<file path="src/rtl/ic_tag_wr_ctl.sv">
`default_nettype none
// ============================================================================
// Module   : ic_tag_wr_ctl
// Brief    : I-cache tag RAM write-port controller. It runs the invalidate
//            sweep after reset and on flush, and arbitrates refill installs
//            and single-line invalidates onto the RAM's one write port.
//            Optional stats counters: define IC_TAG_WR_STATS_EN.
// Revision : 1.0 - initial release
// ============================================================================
module ic_tag_wr_ctl #(
    parameter int LINE_W = 8,
    parameter int TAG_W  = 15
) (
    input  logic              clk_i,
    input  logic              rst_i,
    input  logic              flush_req_i,
    output logic              busy_o,
    output logic              init_done_o,
    input  logic              inst_valid_i,
    output logic              inst_ready_o,
    input  logic [LINE_W-1:0] inst_line_i,
    input  logic [TAG_W-1:0]  inst_tag_i,
    input  logic              inv_valid_i,
    output logic              inv_ready_o,
    input  logic [LINE_W-1:0] inv_line_i,
`ifdef IC_TAG_WR_STATS_EN
    output logic [15:0]       stat_inst_cnt_o,
    output logic [15:0]       stat_inv_cnt_o,
`endif
    output logic              wr_en_o,
    output logic [LINE_W-1:0] wr_line_o,
    output logic [TAG_W:0]    wr_data_o
);

    typedef enum logic [0:0] {
        ST_SWEEP = 1'b0,
        ST_IDLE  = 1'b1
    } state_t;

    state_t              state_q, state_d;
    logic [LINE_W-1:0]   cnt_q, cnt_d;
    logic                wr_en_q, wr_en_d;
    logic [LINE_W-1:0]   wr_line_q, wr_line_d;
    logic [TAG_W:0]      wr_data_q, wr_data_d;
    logic                init_done_q, init_done_d;
    logic                inst_acc_w;
    logic                inv_acc_w;

    // Flush outranks both requesters; install outranks invalidate.
    assign inst_ready_o = (state_q == ST_IDLE) && !flush_req_i;
    assign inv_ready_o  = (state_q == ST_IDLE) && !flush_req_i && !inst_valid_i;
    assign inst_acc_w   = inst_valid_i && inst_ready_o;
    assign inv_acc_w    = inv_valid_i && inv_ready_o;

    always_comb begin
        state_d     = state_q;
        cnt_d       = cnt_q;
        wr_en_d     = 1'b0;
        wr_line_d   = wr_line_q;
        wr_data_d   = wr_data_q;
        init_done_d = init_done_q;
        case (state_q)
            ST_SWEEP: begin
                // Flush requests are ignored here; the running sweep already covers every line.
                wr_en_d   = 1'b1;
                wr_line_d = cnt_q;
                wr_data_d = '0;
                cnt_d     = cnt_q + 1'b1;
                if (&cnt_q) begin
                    state_d     = ST_IDLE;
                    init_done_d = 1'b1;
                end
            end
            default: begin
                if (flush_req_i) begin
                    state_d = ST_SWEEP;
                    cnt_d   = '0;
                end else if (inst_acc_w) begin
                    wr_en_d   = 1'b1;
                    wr_line_d = inst_line_i;
                    wr_data_d = {1'b1, inst_tag_i};
                end else if (inv_acc_w) begin
                    wr_en_d   = 1'b1;
                    wr_line_d = inv_line_i;
                    wr_data_d = '0;
                end
            end
        endcase
    end

    always_ff @(posedge clk_i or posedge rst_i) begin
        if (rst_i) begin
            state_q     <= ST_SWEEP;
            cnt_q       <= '0;
            wr_en_q     <= 1'b0;
            wr_line_q   <= '0;
            wr_data_q   <= '0;
            init_done_q <= 1'b0;
        end else begin
            state_q     <= state_d;
            cnt_q       <= cnt_d;
            wr_en_q     <= wr_en_d;
            wr_line_q   <= wr_line_d;
            wr_data_q   <= wr_data_d;
            init_done_q <= init_done_d;
        end
    end

    assign busy_o      = (state_q == ST_SWEEP);
    assign init_done_o = init_done_q;
    assign wr_en_o     = wr_en_q;
    assign wr_line_o   = wr_line_q;
    assign wr_data_o   = wr_data_q;

`ifdef IC_TAG_WR_STATS_EN
    logic [15:0] stat_inst_q;
    logic [15:0] stat_inv_q;

    always_ff @(posedge clk_i or posedge rst_i) begin
        if (rst_i) begin
            stat_inst_q <= '0;
            stat_inv_q  <= '0;
        end else begin
            if (inst_acc_w && !(&stat_inst_q)) begin
                stat_inst_q <= stat_inst_q + 16'd1;
            end
            if (inv_acc_w && !(&stat_inv_q)) begin
                stat_inv_q <= stat_inv_q + 16'd1;
            end
        end
    end

    assign stat_inst_cnt_o = stat_inst_q;
    assign stat_inv_cnt_o  = stat_inv_q;
`endif

endmodule
`default_nettype wire

</file>
<file path="config.mk">
export PLATFORM = asap7
export DESIGN_NAME = ic_tag_wr_ctl
export DESIGN_NICKNAME = d
export VERILOG_FILES = /design/src/rtl/ic_tag_wr_ctl.sv
export SDC_FILE = /design/constraint.sdc
export NUM_CORES = 1
export LEC_CHECK = 0
export CORE_MARGIN = 1
export CORE_UTILIZATION = 40
export CORNER = TC
export CTS_CLUSTER_SIZE = 10
export DETAILED_ROUTE_END_ITERATION = 16
export DONT_BUFFER_PORTS = 1
export MAX_ROUTING_LAYER = M5
export PLACE_DENSITY = 0.56
export SYNTH_ARGS = -nofsm -noshare
export SYNTH_HDL_FRONTEND = slang
export SYNTH_SLANG_ARGS = --single-unit
export TNS_END_PERCENT = 5
</file>
<file path="constraint.sdc">
# times in ps, capacitances in fF
create_clock -name clk_i -period 473 [get_ports clk_i]
set_clock_uncertainty 10 [all_clocks]
set_input_delay 118.25 -clock clk_i [delete_from_list [all_inputs] [get_ports clk_i]]
set_output_delay 118.25 -clock clk_i [all_outputs]
set_load 2 [all_outputs]
</file>
=== Word level (Yosys, flattened, before mapping) ===
Index checks and enable logic that the tools add are counted.

* Memory bits (read-only): 0
* Bits in writable memories: 0
* Logic and storage cells: 37
* Latch bits: 0
* Input port bits: 36
* Output and inout bits: 29
* Register bits: 35
* Memories: 0

* $add $sub $neg: 1
* Div/mod/pow operators: 0
* Shift-type cells: 0
* $mul: 0
* $lt $le $gt $ge: 0
* Equality and inequality tests: 3
* Bitwise gates (word level): 1
* Multiplexer cells: 17
* Reduce and logical (&&, ||, !) cells: 9

{| class="wikitable"
|+ Operator list
! operator !! count
|-
| $mux W16 || 4
|-
| $mux W8 || 6
|-
| $reduce_and A9 Y1 || 1
|-
| $add A8 B1 Y8 const B || 1
|-
| $reduce_and A8 Y1 || 1
|-
| $mux W1 || 7
|-
| $logic_and A1 B1 Y1 || 4
|-
| $ne A2 B2 Y1 const B || 2
|-
| $ne A3 B1 Y1 const B || 1
|-
| $logic_not A1 Y1 || 2
|-
| $reduce_and A2 Y1 || 1
|-
| $not A1 Y1 || 1
|}

=== Longest topological paths before layout ===
Gate-level depths: netlist (run 1).

* Depth in word-level cells: 8
* Depth in mapped cells: 6
* Gate-level depth less buffers: 5

=== Worst setup path after synthesis (run 1) ===
Ideal clock, no wire load.

* Path kind: input -> output
* Start point: input flush_req_i
* End point: output inv_ready_o
* Data arrival time: 248.6 ps
* Slack: 96.2 ps
* Path buffers: 2
* Stages on the path: 5
* Required time: 344.8 ps
* Cells stage by stage: OR2x2 -> BUFx3 -> INVx1 -> BUFx2 -> AND2x2

* Cells in the longest elaborated chain, start to end: 3

{| class="wikitable"
|+ RTL lines
! element !! RTL line !! source
|-
| start, declared || 16 || <nowiki>input logic flush_req_i,</nowiki>
|-
| $logic_not A1 Y1 || n/a ||
|-
| $logic_and A1 B1 Y1 || n/a ||
|-
| net inst_ready_o || 20 || <nowiki>output logic inst_ready_o,</nowiki>
|-
| $logic_and A1 B1 Y1 || 51 || <nowiki>assign inv_ready_o = (state_q == ST_IDLE) && !flush_req_i && !inst_valid_i;</nowiki>
|-
| end, declared || 24 || <nowiki>output logic inv_ready_o,</nowiki>
|}

The timed path passes the listed nets, and every way through them passes these cells.

=== Worst setup path in the final report (run 1) ===
* Start point: register state_q
* End point: output inst_ready_o

* Cells in the longest elaborated chain, start to end: 1

{| class="wikitable"
|+ RTL lines
! element !! RTL line !! source
|-
| start, declared || 40 || <nowiki>state_t state_q, state_d;</nowiki>
|-
| start signal, assigned || 100 || <nowiki>state_q <= state_d;</nowiki>
|-
| $logic_and A1 B1 Y1 || 50 || <nowiki>assign inst_ready_o = (state_q == ST_IDLE) && !flush_req_i;</nowiki>
|-
| end, declared || 20 ||
|}

No other way between the ends.

==> flow_summary.toml, run 1 <==
[drt]
num_vias = 1704
wire_per_inst_um = 2.02
drcViolationCount = 0
wl_m4_um = 48
drt_iter0_markers = 43
routed_via_density = 6.53
m2_length_um = 183
ant_nets = 0
drt_first_pass_iters = 4
wl_um = 528
m3_length_um = 249

[floorplanning]
rows = 28
die_h_um = 9.91
start_util = 0.423
die_area_sq_um = 98.2
die_w_um = 9.91
io_pins = 65
core_area_sq_um = 59.2

[worst_setup_path]
r2r-start = "state_q"
start_kind = "flip-flop"
r2r_slack_ps = 165
crit_start = "state_q"
required_ps = 345
path_max_fanout = 23
r2r-end = "wr_line_o[1]"
crit_type = "flip-flop to primary output"
crit_path_end_kind = "primary output"
worstPathArrival_ps = 215
worst_r2r_path_depth = 5

[final_layout]
drive_gt1_frac = 0.122
syn2layout_area_growth_pct = 13.2
diodes = 0
final_cell_mix = "35 x INVx1, 35 x DFFASRHQNx1, 35 x TIEHIx1"
final_nets = 240
final_area_sq_um = 28.3
final_util = 0.479

[clocking]
clkSlewWorstSetupHoldPaths_ps = 31
cts-resized-gates = 0
holdBufCountCts = 0
cts.sinks = 35
cts_buffer_depth = 2
cts_setup_buffers = 0
h-tree-depth = 2
insertion_delay_ps = 51
cts_root_buf = "BUFx2"
cts_tree = "done"
cts-buffers-inserted = 5

[placement]
dp_hpwl_um = 413
io_buffers = 0
placed_area_sq_um = 27.5
globalplace.congestion = 0.536

[sta]
rsz0062_at_grt = "no"
tightest_slew_ps = 147
finalSetupTns_ps = 0
setup_violations = 0
fmax_ghz = 2.91
fin_crit_sh = 0.725
slew_headroom = 0.542
slew_viol_final = 0
final_hold_viol_count = 0
fin_crit_ps = 343

[grt]
grt_pass1_wl_um = 815
grt_usage = 0.0872
grt-ovfl-total = 0
grt_max_degree = 27
grt_pass1_vias = 1624

[worst_hold_path]
hold_path.class = "flip-flop to flip-flop"
hold_depth = 1
worstHoldStart = "init_done_o"
hold_end = "init_done_o"

[yosys]
syn_inst = 171
synthDistinctLibCells = 29
netlist_area_sq_um = 25.0
synth_seq_cells = 35
syn_avg_cell_area_sq_um = 0.146
ys_warn_count = 1
synth-seq-area-share = 0.530

[power]
power_density_nw_per_um2 = 7500
p_leak_nw = 16.4
irDropWorstVdd_mv = 1.96

[job]
drv_cap = 0

[outcome]
status = "complete, no violations"
## per-layer routing
layer	GRT usage	part of all wire	vias up
M7	-	0	-
M6	-	0	0
M5	0.0366	0.085	0
M4	0.0240	0.091	47
M3	0.135	0.47	122
M2	0.133	0.35	920
M1	-	-	615
## logic make-up (layout without fill, tap and decap cells)
| family | Yosys count | after routing | synth area share |
|---|---|---|---|
| AOI/OAI and AO/OA | 58 | 58 | 0.257 |
| buffers and inverters | 48 | 48 | 0.101 |
| DFF | 35 | 35 | 0.530 |
| and+or+nand+nor | 28 | 28 | 0.103 |
| other | 1 | 35 | 0.00175 |
| xor gates and xnor gates | 1 | 1 | 0.00699 |
## Yosys cell counts
cell type / count / share of area
OA21x2: 1 / 0.0041
AOI21x1: 2 / 0.0093
AND3x1: 7 / 0.024
TIEHIx1: 1 / 0.0017
OA211x2: 1 / 0.0047
OAI22x1: 4 / 0.023
AO22x2: 2 / 0.012
AO32x1: 15 / 0.070
OR3x1: 3 / 0.010
OR5x1: 1 / 0.0047
INVx1: 35 / 0.061
OAI21x1: 5 / 0.023
OR4x1: 2 / 0.0082
AND4x1: 2 / 0.0082
OA22x2: 1 / 0.0058
AO21x1: 23 / 0.080
BUFx6f: 1 / 0.0058
NAND2x1: 5 / 0.017
INVx2: 2 / 0.0047
AND2x2: 3 / 0.010
DFFASRHQNx1: 35 / 0.53
BUFx2: 9 / 0.026
AOI211x1: 2 / 0.014
BUFx3: 1 / 0.0035
NOR2x1: 1 / 0.0035
OR2x2: 3 / 0.010
OR4x2: 1 / 0.0047
XNOR2x1: 1 / 0.0070
AO22x1: 2 / 0.010
## flip-flops by register name, indices dropped and copies added, names as in the netlist
| name | flops |
|---|---|
| wr_en_o | 1 |
| wr_line_o | 8 |
| state_q | 1 |
| init_done_o | 1 |
| wr_data_o | 16 |
| cnt_q | 8 |
## worst max-delay path by stage
stage                              end  slack, ps
after floorplan            inv_ready_o         96
after global placement    inst_ready_o        136
after detailed placement  inst_ready_o        134
after CTS                 inst_ready_o        127
after global routing      inst_ready_o        115
final                     inst_ready_o        130
## stage by stage
step	worst slack (ps)	hold slack, ps	total power, mW	std cells
after global placement	136	45.7	0.158	253
after floorplan	96.2	43.7	0.153	205
after CTS	127	44.3	0.214	261
after global routing	115	47.0	0.220	261
after detailed placement	134	45.4	0.159	253
final	130	44.8	0.212	261
## power by group
group	switching, mW	internal (mW)	total [mW]
Clock	0.0285	0.0275	0.0560
Combinational	0.0291	0.0251	0.0542
Sequential	0.0167	0.0856	0.102
## critical path, stage by stage, from the launching register on
cell         delay [ps]
DFFASRHQNx1          65
OR2x2                39
INVx1                17
BUFx3                39
## final cells by class
cell class                 count  area (sq um)
sequential                    35          13.3
clock inverter                 1        0.0729
clock buffer                   7         0.744
fill                         321          30.9
multi-input combinational     87          9.17
tap                           56          1.63
timing repair buffer           3         0.262
tie                           35          1.53
inverter                      37          1.65
(Power assumes the default switching activity.)
==> run 2: changes to the inputs <==
--- a/config.mk
+++ b/config.mk
@@ -12,7 +12,7 @@
 export DETAILED_ROUTE_END_ITERATION = 16
 export DONT_BUFFER_PORTS = 1
 export MAX_ROUTING_LAYER = M5
-export PLACE_DENSITY = 0.56
+export PLACE_DENSITY = 0.58
 export SYNTH_ARGS = -nofsm -noshare
 export SYNTH_HDL_FRONTEND = slang
 export SYNTH_SLANG_ARGS = --single-unit
==> constraint.sdc (replaced) <==
# times in ps, capacitances in fF
create_clock -name clk_i -period 310 [get_ports clk_i]
set_clock_uncertainty 10 [all_clocks]
set_input_delay 77.5 -clock clk_i [delete_from_list [all_inputs] [get_ports clk_i]]
set_output_delay 77.5 -clock clk_i [all_outputs]
set_load 2 [all_outputs]
==> run 2 against run 1 <==
  * Via count up 4.3%
  * Total power is 54% higher
  * Routed wire length is 6.8% higher
  * Global-route usage rose by 0.53 points
  * Final cell count grew 1.5%
  * Setup slack got worse by 120 ps
  * Critical path type unchanged
  * Critical endpoint unchanged
  * Largest power group unchanged
  * Highest routed layer unchanged
==> flow_summary.toml, run 2 (synthesis gave the netlist of run 1 again) <==
[outcome]
status = "complete, no violations"

[grt]
grt_max_degree = 36
grt_pass1_wl_um = 862
grt_pass1_vias = 1699
grt_usage = 0.0925
grt-ovfl-total = 0

[sta]
setup_violations = 0
fmax_ghz = 3.37
finalSetupTns_ps = 0
fin_crit_ps = 297
slew_viol_final = 0
final_hold_viol_count = 0
tightest_slew_ps = 106
fin_ws_ps = 13.1
rsz0062_at_grt = "no"
slew_headroom = 0.670
fin_crit_sh = 0.958
holdWs_ps = 16.6

[worst_setup_path]
path_depth = 3
worst_r2r_path_depth = 4
critPathBufInv = 2
r2r-end = "init_done_o"
crit_end = "inst_ready_o"
critPathSlowestCell = "DFFASRHQNx1"
critPathMaxStageDelay_ps = 65
worst_path_dominant_cell_family = "flip-flops"
start_kind = "flip-flop"
worstPathArrival_ps = 209
crit_start = "state_q"
r2r_slack_ps = 43
crit_path_end_kind = "primary output"
path_cells = "OR2x2 > INVx1 > BUFx6f"
path_max_fanout = 23
required_ps = 223
crit_type = "flip-flop to primary output"
r2r-start = "cnt_q[4]"

[final_layout]
largest_reg_flops = 16
multi_input_area_sq_um = 9.17
final_util = 0.485
syn2layout_area_growth_pct = 14.9
final-seq-area_sq_um = 13.3
fillers = 312
instances_no_fill = 265
final_area_sq_um = 28.7
final_nets = 244
diodes = 0
final_cell_mix = "35 x INVx1, 35 x DFFASRHQNx1, 35 x TIEHIx1"
drive_gt1_frac = 0.139

[power]
power.switching_uw = 115
p_leak_nw = 17.4
switching_share = 0.353
power_uw = 327
seqPwrFrac = 0.475
combPwrFrac = 0.259
irDropWorstVdd_mv = 2.54
internal_power_uw = 211
power_density_nw_per_um2 = 11400
clkPwrFrac = 0.265

[floorplanning]
die_h_um = 9.91
io_pins = 65
start_util = 0.423
die_area_sq_um = 98.2
core_area_sq_um = 59.2
die_w_um = 9.91
rows = 28

[drt]
drt_iter0_markers = 39
ant_nets = 0
wire_per_inst_um = 2.13
num_vias = 1778
routed_via_density = 6.71
wl_um = 564
drcViolationCount = 0
drt_first_pass_iters = 3

[clocking]
cts_root_buf = "BUFx2"
cts_buffer_depth = 2
insertion_delay_ps = 52
cts-buffers-inserted = 5
h-tree-depth = 2
clkSlewWorstSetupHoldPaths_ps = 33
cts_tree = "done"
cts.sinks = 35

[placement]
globalplace.congestion = 0.558
place_ws_ps = 42.3
placed_area_sq_um = 27.8
io_buffers = 0
dp_cells = 256
dp_hpwl_um = 440

[job]
drv_cap = 0

[worst_hold_path]
hold_path.class = "input pin to flip-flop"
run 2: per-layer routing:
layer  up-vias  routed length (um)  global-route usage
M7           -                   0                   -
M6           0                   0                   -
M5           0                  54              0.0435
M4          53                  62              0.0314
M3         143                 268               0.140
M2         959                 179               0.136
M1         623                   -                   -
run 2: worst min-delay path by stage:
stage / startpoint / end / cells past startpoint
3_3_place_gp: init_done_o / init_done_o / 1
3_5_place_dp: wr_line_o[6] / wr_line_o[6] / 1
4_1_cts: inst_tag_i[1] / wr_data_o[1] / 1
6_report: inst_tag_i[11] / wr_data_o[11] / 1
2_1_floorplan: init_done_o / init_done_o / 1
5_1_grt: inst_tag_i[1] / wr_data_o[1] / 1
run 2: final cells by class:
class	count	area share
tie cells	35	0.0533
clock inverters	1	0.00254
flip-flops and latches	35	0.462
repair buffers	7	0.0233
inverters	37	0.0573
clock buffers	7	0.0259
well taps	56	0.0568
multi-input cells	87	0.319
run 2: timing repair:
action,in CTS,in global routing
setup buffers,1,0
endpoints found under the setup margin,1,1
hold buffers,0,0
resized for setup,0,3
run 2: power groups by stage:
| stage | sequential, mW | combinational (mW) | clock (mW) |
|---|---|---|---|
| global route | 0.157 | 0.0896 | 0.0918 |
| global placement | 0.158 | 0.0837 | 0 |
| floorplan | 0.155 | 0.0784 | 0 |
| detailed placement | 0.159 | 0.0847 | 0 |
| CTS | 0.155 | 0.0851 | 0.0881 |
| finish | 0.155 | 0.0848 | 0.0868 |
==> run 3: changes to the inputs <==
--- a/config.mk
+++ b/config.mk
@@ -5,6 +5,7 @@
 export SDC_FILE = /design/constraint.sdc
 export NUM_CORES = 1
 export LEC_CHECK = 0
+export ABC_AREA = 1
 export CORE_MARGIN = 1
 export CORE_UTILIZATION = 40
 export CORNER = TC
==> run 3 against run 2 <==
  * Design area rose by 15%
  * First-iteration DRC count rose by 10%
  * Final cell count rose by 19%
  * Die area rose by 14%
  * Non-clock buffer count fell by 1
  * Register-to-register slack improved by 12 ps
  * Critical path depth did not move
  * Sequential share of layout area fell by 5.9 points
  * Critical endpoint is now inv_ready_o
  * Largest power group unchanged
==> flow_summary.toml, run 3 <==
[power]
p_leak_nw = 20.9
combPwrFrac = 0.387
switching_share = 0.413
seqPwrFrac = 0.425
internal_power_uw = 253
power_uw = 431
clkPwrFrac = 0.188
power_density_nw_per_um2 = 13100
power.switching_uw = 178
irDropWorstVdd_mv = 2.48

[final_layout]
largest_reg_flops = 16
final_nets = 289
diodes = 0
instances_no_fill = 316
final_common_cell = "INVx1"
syn2layout_area_growth_pct = 11.7
fillers = 409
final_util = 0.461
final_area_sq_um = 33.0
final_cell_mix = "44 x INVx1, 35 x DFFASRHQNx1, 35 x TIEHIx1"
drive_gt1_frac = 0.150

[placement]
dp_cells = 307
io_buffers = 0
dp_hpwl_um = 412
place_ws_ps = 62.8
globalplace.congestion = 0.542
placed_area_sq_um = 32.1

[yosys]
yosysTopAreaCell = "DFFASRHQNx1"
async_flop_share = 1.00
synth-seq-area-share = 0.450
syn_inst = 217
syn_avg_cell_area_sq_um = 0.136
synthDistinctLibCells = 25
synth.area.top_cells = "DFFASRHQNx1 45%, NOR2x1 9.2%, OAI21x1 7.1%"
synth_top_area_share = 0.450
ys.flop_type = "DFFASRHQNx1"
ys_warn_count = 1
synth_commonest_cells = "44 x INVx1, 35 x DFFASRHQNx1, 31 x NOR2x1, 22 x AO21x1, 18 x OAI21x1"
synth_seq_cells = 35
netlist_area_sq_um = 29.5
yosysMostFrequentCell = "INVx1"

[floorplanning]
core_area_sq_um = 71.4
rows = 31
io_pins = 65
start_util = 0.413
die_area_sq_um = 112
die_w_um = 10.6
die_h_um = 10.6

[worst_setup_path]
critPathSlowestCell = "DFFASRHQNx1"
path_cells = "NOR2x2 > INVx2 > NOR2x1"
path_depth = 3
worstPathArrival_ps = 210
start_kind = "flip-flop"
worst_path_dominant_cell_family = "flip-flops"
critPathMaxStageDelay_ps = 78
critPathBufInv = 1
crit_start = "state_q"
worst_r2r_path_depth = 6
required_ps = 223
r2r-end = "wr_line_o[2]"
r2r_slack_ps = 55
crit_type = "flip-flop to primary output"
crit_path_end_kind = "primary output"
crit_end = "inv_ready_o"
r2r-start = "state_q"
path_max_fanout = 8

[grt]
grt-ovfl-total = 0
grt_usage = 0.0795
grt_max_degree = 36
grt_pass1_vias = 1813
grt_pass1_wl_um = 862

[sta]
final_hold_viol_count = 0
slew_viol_final = 0
holdWs_ps = 10.8
fin_crit_sh = 0.960
finalSetupTns_ps = 0
setup_violations = 0
slew_headroom = 0.646
tightest_slew_ps = 113
fin_ws_ps = 12.3
rsz0062_at_grt = "no"
fmax_ghz = 3.36
fin_crit_ps = 298

[clocking]
clkSlewWorstSetupHoldPaths_ps = 36
cts.sinks = 35
insertion_delay_ps = 53
cts_root_buf = "BUFx2"
cts_buffer_depth = 2
h-tree-depth = 2
cts-buffers-inserted = 5
cts-resized-gates = 0
cts_tree = "done"

[drt]
m2_length_um = 207
ant_nets = 0
wl_um = 532
drt_iter0_markers = 43
m3_length_um = 234
wire_per_inst_um = 1.68
num_vias = 1814
drt_first_pass_iters = 2
wl_m4_um = 54
routed_via_density = 5.74
drcViolationCount = 0
highest_layer = "M5"

[job]
drv_cap = 0

[outcome]
status = "complete, no violations"

[worst_hold_path]
hold_path.class = "input pin to flip-flop"
## run 3: worst min path at each step
stage | cells after the start | slack (ps) | end | startpoint
floorplan | 1 | 45 | wr_data_o[15] | wr_data_o[15]
global placement | 1 | 47 | wr_data_o[15] | wr_data_o[15]
detailed placement | 1 | 48 | wr_data_o[15] | wr_data_o[15]
CTS | 1 | 9 | wr_data_o[9] | inst_tag_i[9]
global route | 1 | 6 | wr_data_o[7] | inst_tag_i[7]
finish | 1 | 11 | wr_data_o[7] | inst_tag_i[7]
## run 3: cell type report
type,instances,area (sq um),share of cell area
clock buffers,6,0.569,0.0173
clock inverters,2,0.175,0.00531
inverters,47,2.10,0.0637
multi-input cells,123,12.9,0.392
flip-flops and latches,35,13.3,0.403
well taps,62,1.81,0.0549
tie cells,35,1.53,0.0465
repair buffers,6,0.583,0.0177
## run 3: metal layers
layer | global-route usage | vias up
M1 | - | 702
M2 | 0.138 | 963
M6 | - | 0
M7 | - | -
M3 | 0.114 | 110
M5 | 0.0253 | 0
M4 | 0.0239 | 39
## run 3: repair_timing
item / CTS / global route
hold endpoints to repair: 0 / 0
endpoints found under the setup margin: 0 / 2
setup buffers: 0 / 1
hold buffers: 0 / 0
## run 3: power groups by stage
| stage | sequential (mW) | clock, mW | combinational, mW |
|---|---|---|---|
| floorplan | 0.184 | 0 | 0.158 |
| global placement | 0.187 | 0 | 0.167 |
| detailed placement | 0.187 | 0 | 0.169 |
| CTS | 0.183 | 0.0831 | 0.169 |
| global route | 0.185 | 0.0868 | 0.178 |
| finish | 0.183 | 0.0811 | 0.167 |
## run 3: kinds of logic (layout without fill, tap and decap cells)
family | after synthesis | after routing | synth area share
buf+inv | 58 | 61 | 0.111
other cells | 1 | 35 | 0.00148
flops | 35 | 35 | 0.450
compound gates | 60 | 60 | 0.240
simple gates | 63 | 63 | 0.198
## run 3: worst reg2reg max path, delay by kind of cell (launching register included)
kind            cells  stage delay [ps]
compound gates      2               23
buf+inv             3               82
flops               1               80
simple gates        1               40
